===== src/rtl/fast_score_dual.sv =====
`default_nettype none
// ============================================================================
// Module : fast_score_dual
// Desc   : FAST-9 segment test and corner score for two vertically adjacent
//          centres per beat; fixed 4-cycle, non-stalling pipeline.
//          Optional macro FAST_SCORE_STATS_EN adds a per-frame corner counter.
// Rev    : 1.0  initial release
// ============================================================================
module fast_score_dual #(
  parameter int COL_NUM     = 640,
  parameter int ROW_NUM     = 480,
  parameter int PIXEL_WIDTH = 8
) (
  input  logic                       clk,
  input  logic                       rst_n,
  input  logic [PIXEL_WIDTH-1:0]     threshold,
  input  logic [56*PIXEL_WIDTH-1:0]  patch_in,
  input  logic                       patch_valid,
  input  logic [$clog2(COL_NUM)-1:0] x_in,
  input  logic [$clog2(ROW_NUM)-1:0] y_in,
  output logic                       score_vld,
  output logic [$clog2(COL_NUM)-1:0] x_out,
  output logic [$clog2(ROW_NUM)-1:0] y_out,
  output logic                       corner0,
  output logic                       corner1,
  output logic [PIXEL_WIDTH+3:0]     score0,
  output logic [PIXEL_WIDTH+3:0]     score1,
`ifdef FAST_SCORE_STATS_EN
  output logic [19:0]                corner_cnt,
`endif
  output logic                       score_eol
);
  localparam int c_pw = PIXEL_WIDTH;
  localparam int c_sw = PIXEL_WIDTH + 4;
  localparam int c_xw = $clog2(COL_NUM);
  localparam int c_yw = $clog2(ROW_NUM);

  typedef logic [c_pw-1:0] pix_t;
  typedef logic [c_sw-1:0] scr_t;

  // Flat patch offset (dr*7 + dc) of ring position i relative to the centre
  function automatic int ring_off(input int i);
    case (i)
      0: return -21;   1: return -20;   2: return -12;   3: return -4;
      4: return 3;     5: return 10;    6: return 16;    7: return 22;
      8: return 21;    9: return 20;    10: return 12;   11: return 4;
      12: return -3;   13: return -10;  14: return -16;  default: return -22;
    endcase
  endfunction

  function automatic logic has_run9(input logic [15:0] m);
    logic [31:0] d;
    logic        r;
    d = {m, m};
    r = 1'b0;
    for (int s = 0; s < 16; s++) begin
      if (&d[s +: 9]) r = 1'b1;
    end
    return r;
  endfunction

  pix_t w_ctr  [2];
  pix_t w_ring [2][16];

  generate
    for (genvar k = 0; k < 2; k++) begin : g_ctr
      localparam int c_ctr = 24 + 7 * k;
      assign w_ctr[k] = patch_in[c_ctr*c_pw +: c_pw];
      for (genvar i = 0; i < 16; i++) begin : g_ring
        localparam int c_idx = c_ctr + ring_off(i);
        assign w_ring[k][i] = patch_in[c_idx*c_pw +: c_pw];
      end
    end
  endgenerate

  // ---------------- Stage 1: capture centres, rings, threshold
  logic            r1_vld;
  pix_t            r1_c [2];
  pix_t            r1_p [2][16];
  pix_t            r1_t;
  logic [c_xw-1:0] r1_x;
  logic [c_yw-1:0] r1_y;

  always_ff @(posedge clk or negedge rst_n) begin
    if (!rst_n) begin
      r1_vld <= 1'b0;
      r1_t   <= '0;
      r1_x   <= '0;
      r1_y   <= '0;
      for (int k = 0; k < 2; k++) begin
        r1_c[k] <= '0;
        for (int i = 0; i < 16; i++) r1_p[k][i] <= '0;
      end
    end else begin
      r1_vld <= patch_valid;
      if (patch_valid) begin
        r1_t <= threshold;
        r1_x <= x_in;
        r1_y <= y_in;
        for (int k = 0; k < 2; k++) begin
          r1_c[k] <= w_ctr[k];
          for (int i = 0; i < 16; i++) r1_p[k][i] <= w_ring[k][i];
        end
      end
    end
  end

  // ---------------- Stage 2: saturating bounds, classification, differences
  logic [c_pw:0] w_sum    [2];
  pix_t          w_hi     [2];
  pix_t          w_lo     [2];
  logic [15:0]   w_bright [2];
  logic [15:0]   w_dark   [2];
  pix_t          w_db     [2][16];
  pix_t          w_dd     [2][16];

  always_comb begin
    for (int k = 0; k < 2; k++) begin
      w_sum[k] = {1'b0, r1_c[k]} + {1'b0, r1_t};
      w_hi[k]  = w_sum[k][c_pw] ? {c_pw{1'b1}} : w_sum[k][c_pw-1:0];
      w_lo[k]  = (r1_c[k] > r1_t) ? (r1_c[k] - r1_t) : '0;
      for (int i = 0; i < 16; i++) begin
        w_bright[k][i] = r1_p[k][i] > w_hi[k];
        w_dark[k][i]   = r1_p[k][i] < w_lo[k];
        // Only taken when the true difference is positive, so no wrap
        w_db[k][i] = w_bright[k][i] ? (r1_p[k][i] - r1_c[k] - r1_t) : '0;
        w_dd[k][i] = w_dark[k][i]   ? (r1_c[k] - r1_p[k][i] - r1_t) : '0;
      end
    end
  end

  logic            r2_vld;
  logic [15:0]     r2_bright [2];
  logic [15:0]     r2_dark   [2];
  pix_t            r2_db     [2][16];
  pix_t            r2_dd     [2][16];
  logic [c_xw-1:0] r2_x;
  logic [c_yw-1:0] r2_y;

  always_ff @(posedge clk or negedge rst_n) begin
    if (!rst_n) begin
      r2_vld <= 1'b0;
      r2_x   <= '0;
      r2_y   <= '0;
      for (int k = 0; k < 2; k++) begin
        r2_bright[k] <= '0;
        r2_dark[k]   <= '0;
        for (int i = 0; i < 16; i++) begin
          r2_db[k][i] <= '0;
          r2_dd[k][i] <= '0;
        end
      end
    end else begin
      r2_vld <= r1_vld;
      if (r1_vld) begin
        r2_x <= r1_x;
        r2_y <= r1_y;
        for (int k = 0; k < 2; k++) begin
          r2_bright[k] <= w_bright[k];
          r2_dark[k]   <= w_dark[k];
          for (int i = 0; i < 16; i++) begin
            r2_db[k][i] <= w_db[k][i];
            r2_dd[k][i] <= w_dd[k][i];
          end
        end
      end
    end
  end

  // ---------------- Stage 3: segment test and score sums
  logic w_corner [2];
  scr_t w_sb     [2];
  scr_t w_sd     [2];

  always_comb begin
    for (int k = 0; k < 2; k++) begin
      w_corner[k] = has_run9(r2_bright[k]) | has_run9(r2_dark[k]);
      w_sb[k] = '0;
      w_sd[k] = '0;
      for (int i = 0; i < 16; i++) begin
        w_sb[k] = w_sb[k] + scr_t'(r2_db[k][i]);
        w_sd[k] = w_sd[k] + scr_t'(r2_dd[k][i]);
      end
    end
  end

  logic            r3_vld;
  logic            r3_corner [2];
  scr_t            r3_sb     [2];
  scr_t            r3_sd     [2];
  logic [c_xw-1:0] r3_x;
  logic [c_yw-1:0] r3_y;

  always_ff @(posedge clk or negedge rst_n) begin
    if (!rst_n) begin
      r3_vld <= 1'b0;
      r3_x   <= '0;
      r3_y   <= '0;
      for (int k = 0; k < 2; k++) begin
        r3_corner[k] <= 1'b0;
        r3_sb[k]     <= '0;
        r3_sd[k]     <= '0;
      end
    end else begin
      r3_vld <= r2_vld;
      if (r2_vld) begin
        r3_x <= r2_x;
        r3_y <= r2_y;
        for (int k = 0; k < 2; k++) begin
          r3_corner[k] <= w_corner[k];
          r3_sb[k]     <= w_sb[k];
          r3_sd[k]     <= w_sd[k];
        end
      end
    end
  end

  // ---------------- Stage 4: score select and output registers
  scr_t w_score [2];
  logic w_eol;

  always_comb begin
    for (int k = 0; k < 2; k++) begin
      w_score[k] = '0;
      if (r3_corner[k]) w_score[k] = (r3_sb[k] >= r3_sd[k]) ? r3_sb[k] : r3_sd[k];
    end
    w_eol = (r3_x == c_xw'(COL_NUM - 4));
  end

  always_ff @(posedge clk or negedge rst_n) begin
    if (!rst_n) begin
      score_vld <= 1'b0;
      x_out     <= '0;
      y_out     <= '0;
      corner0   <= 1'b0;
      corner1   <= 1'b0;
      score0    <= '0;
      score1    <= '0;
      score_eol <= 1'b0;
    end else begin
      score_vld <= r3_vld;
      score_eol <= r3_vld & w_eol;
      if (r3_vld) begin
        x_out   <= r3_x;
        y_out   <= r3_y;
        corner0 <= r3_corner[0];
        corner1 <= r3_corner[1];
        score0  <= w_score[0];
        score1  <= w_score[1];
      end
    end
  end

`ifdef FAST_SCORE_STATS_EN
  // The first beat of a frame restarts the count with its own corners
  logic [19:0] w_cnt_base;
  logic [20:0] w_cnt_sum;

  always_comb begin
    w_cnt_base = ((r3_x == c_xw'(3)) && (r3_y == c_yw'(3))) ? 20'd0 : corner_cnt;
    w_cnt_sum  = {1'b0, w_cnt_base} + 21'(r3_corner[0]) + 21'(r3_corner[1]);
  end

  always_ff @(posedge clk or negedge rst_n) begin
    if (!rst_n) begin
      corner_cnt <= '0;
    end else if (r3_vld) begin
      corner_cnt <= w_cnt_sum[20] ? 20'hFFFFF : w_cnt_sum[19:0];
    end
  end
`endif

endmodule
`default_nettype wire


===== config.mk =====
export PLATFORM = asap7
export DESIGN_NAME = fast_score_dual
export DESIGN_NICKNAME = d
export VERILOG_FILES = /design/src/rtl/fast_score_dual.sv
export SDC_FILE = /design/constraint.sdc
export NUM_CORES = 2
export LEC_CHECK = 0
export BUFFER_PORTS_ARGS = -buffer_cell BUFx2_ASAP7_75t_R
export CAP_MARGIN = 40
export CORE_MARGIN = 1.2
export CORE_UTILIZATION = 60
export CORNER = TC
export DETAILED_ROUTE_END_ITERATION = 10
export GPL_TIMING_DRIVEN = 0
export PLACE_DENSITY = 0.81
export SYNTH_ARGS = -nofsm -noshare
export SYNTH_HDL_FRONTEND = slang
export SYNTH_SLANG_ARGS = --single-unit

===== constraint.sdc =====
# times in ps, capacitances in fF
create_clock -name clk -period 1410 [get_ports clk]
set_input_delay 0 -clock clk [delete_from_list [all_inputs] [get_ports clk]]
set_output_delay 0 -clock clk [all_outputs]
set_load 1 [all_outputs]

==> reports/qor.yml <==
drt-initial-drc-count: 4270
synth-simple-area-share_pct: 10.3
avgSynthCellArea_um2: 0.145
slew_violations: 0
async_flop_share_pct: 100
grt_pass1_wl_mm: 57.8
synth_area_um2: 1100
maxCapViolCount: 0
worstMarginPinSlew_ps: 273
critPathLaunchType: "register"
fmax_ghz: 0.987
grt_pass1_vias: 85400
die_area_um2: 2040
wl_per_cell_um: 3.73
crit_chain: "FAx1 -> FAx1 -> INVx1 -> FAx1 -> INVx1 -> FAx1 -> FAx1 -> FAx1 -> OA211x2 -> AO32x1 -> OA22x2 -> OR3x1 -> MAJx2 -> MAJx2 -> XNOR2x2 -> OA21x2"
io_pins: 525
crit_family: "adder cells"
status: "finished clean"
worst_ep_required_time_ps: 1488
synth_compound_area_share_pct: 16.6
n_antenna_cell: 0
cp_max_fo: 8
fp.dieW_um: 45.2
cp.buffers_inverters: 2
path_clk_slew_ps: 18
syn2layout_area_growth_pct: 23.1
synth_cells: 7556
clockBufferDepth: 3
gp_congestion: 0.732
setup.worst_path.end_class: "register"
rr_worst_depth: 16
placement.io_buffers: 316
core_um2: 1810
worst_path_max_delay_cell: "FAx1"
fin_crit_sh_pct: 71.9
grt.total_usage_pct: 23.8
cts_tree: "built"
crit_path_max_incr_delay_ps: 152
drt-total-wl_mm: 41.5
grt_max_degree: 106
antenna_left: 0
reg2reg_from: "r2_dd[188]"
reg2reg_slack_ps: 397
vias: 96100
synth_ff_type: "DFFASRHQNx1"
yosys.area_share.adder_pct: 25.2
cts_root_buf: "BUFx16f"
utilization_pct: 74.7
arrival_ps: 1092
setup_viol: 0
endpoint: "r3_sd[21]"
yosys-top-cells-area: "DFFASRHQNx1 34%, FAx1 22%, INVx1 6.3%"
fillers: 6443
synth-xor-area-share_pct: 5.01
hold_class: "in2reg"
min_period_ps: 1013
post-cts-setup-buffers: 0
clock_skew_ps: 18.2
synth_top_area_cell: "DFFASRHQNx1"
cpMostUsedCell: "FAx1"
path_class: "reg2reg"
num_rows: 157
post-dp-hpwl_mm: 28.9
drive_gt1_share_pct: 37.5
rsz0062_at_grt: "false"
slew_headroom_pct: 14.8
drc: 0
yosysUniqueCellTypes: 47
cp-startpoint: "r2_dd[188]"
dr.pass1.iters: 8
yosysSeqAreaShare_pct: 33.9
cts_made_buffers: 55
grt_overflow: 0
worstReg2RegEnd: "r3_sd[21]"
final_nets: 12400
path_depth: 16
die_y_um: 45.2
hold_violations: 0
via_per_inst: 8.64
synth-seq-cells: 981
yosysWarnings: 1
clkSinkCount: 981
cts-htree-levels: 2
initial_utilization_pct: 60.7
synth_comb_area_leader: "adder cells"
synth_top_area_share_pct: 33.9
setup_tns_ps: 0
postCtsHoldBufs: 1668
clock_latency_ps: 111
[cell usage after synthesis, types with 5 or more instances]
master and instances:
AND2x2 288, AND3x1 38, AND4x1 17, AO211x2 9, AO21x1 391, AO221x1 34, AO222x2 12, AO22x1 372
AO22x2 49, AO31x2 11, AO32x1 78, AOI21x1 47, AOI221x1 10, AOI22x1 11, BUFx2 338, BUFx3 30
BUFx6f 8, DFFASRHQNx1 981, FAx1 1202, INVx1 1593, INVx2 5, MAJx2 243, NAND2x1 199, NOR2x1 492
OA211x2 141, OA21x2 179, OA221x2 6, OA222x2 13, OA22x2 48, OA33x2 5, OAI21x1 36, OAI22x1 81
OR2x2 94, OR3x1 103, OR4x1 26, OR5x1 9, XNOR2x2 230, XOR2x2 111
[through the flow]
step	cell area, µm²	hold WS, ps	worst slack, ps	std cells
after global placement	1180	8.25	-484	9245
after floorplan	1140	-21.2	221	8536
after CTS	1350	0.00645	408	11100
after global routing	1350	7.35	362	11100
final	1350	11.1	397	11100
after detailed placement	1200	8.44	420	9345
[final cells by class]
cell class | instances | area (µm²) | share of cell area [%]
clock buffers | 75 | 26.9 | 1.99
well taps | 393 | 11.5 | 0.848
multi-input cells | 4598 | 628 | 46.4
clock inverters | 29 | 3.32 | 0.246
inverters | 1598 | 70.2 | 5.19
flip-flops and latches | 981 | 372 | 27.5
plain buffers | 378 | 28.7 | 2.12
repair buffers | 2084 | 169 | 12.5
tie cells | 981 | 42.9 | 3.17
[kinds of logic after synthesis]
logic type / Yosys count
adder cells (fa/ha/maj): 1445
XOR/XNOR: 343
AO/OA/AOI/OAI: 1535
flip-flops: 981
AND/OR/NAND/NOR: 1275
buffers and inverters: 1976
other: 1
[state kept, by name, indices dropped and copies added, names as in the netlist, 10 cells and up]
register / flops
r2_x: 10
score1: 12
r2_dd: 256
r3_sd: 24
r1_x: 10
r2_bright: 32
x_out: 10
r2_db: 256
r3_x: 10
score0: 12
r1_c: 16
r3_sb: 24
r1_p: 224
r2_dark: 32
[worst min path at each step]
stage / from / endpoint / slack (ps) / cells past startpoint
after global placement: patch_valid / r1_vld / 8 / 1
after detailed placement: patch_valid / r1_vld / 8 / 1
after floorplan: rst_n / corner0 / -21 / 0
after CTS: patch_in[226] / r1_p[26] / 0.006 / 8
final: patch_in[277] / r1_p[93] / 11 / 7
after global routing: patch_in[274] / r1_p[90] / 7 / 7
[layout by cell type (no fill, tap or decap), types with 13 or more instances in the layout]
| master | n |
|---|---|
| TIEHIx1 | 981 |
| BUFx16f | 21 |
| OA222x2 | 13 |
| XNOR2x2 | 230 |
| AND3x1 | 38 |
| OA22x2 | 48 |
| BUFx2 | 2324 |
| OR2x2 | 94 |
| OA211x2 | 141 |
| OAI21x1 | 36 |
| BUFx6f | 35 |
| NOR2x1 | 492 |
| DFFASRHQNx1 | 981 |
| OAI22x1 | 81 |
| AO22x2 | 49 |
| BUFx10 | 46 |
| INVx1 | 1581 |
| BUFx3 | 30 |
| OR4x1 | 26 |
| AND2x2 | 288 |
| BUFx24 | 63 |
| OA21x2 | 179 |
| XOR2x2 | 111 |
| FAx1 | 1202 |
| AO21x1 | 391 |
| AO32x1 | 78 |
| AOI21x1 | 47 |
| AO221x1 | 34 |
| INVx2 | 14 |
| OR3x1 | 103 |
| MAJx2 | 243 |
| AND4x1 | 17 |
| INVx3 | 18 |
| AO22x1 | 372 |
| NAND2x1 | 199 |
[routing by layer]
metal | global-route usage (%) | vias to the layer above | wire length (µm)
M7 | 0.665 | - | 164
M4 | 17.7 | 3313 | 10700
M6 | 1.68 | 69 | 631
M1 | - | 26600 | -
M5 | 9.88 | 530 | 3250
M3 | 45.9 | 15800 | 18700
M2 | 43.9 | 49800 | 8080
[worst min-delay path, stage by stage]
cell    delay [ps]
BUFx2           15
BUFx2           17
BUFx2           18
BUFx2           21
BUFx2           22
AO21x1          21
BUFx2           18
Power is not shown: default switching activity piles up to over one toggle a cycle in this logic, so the estimate is an artifact.
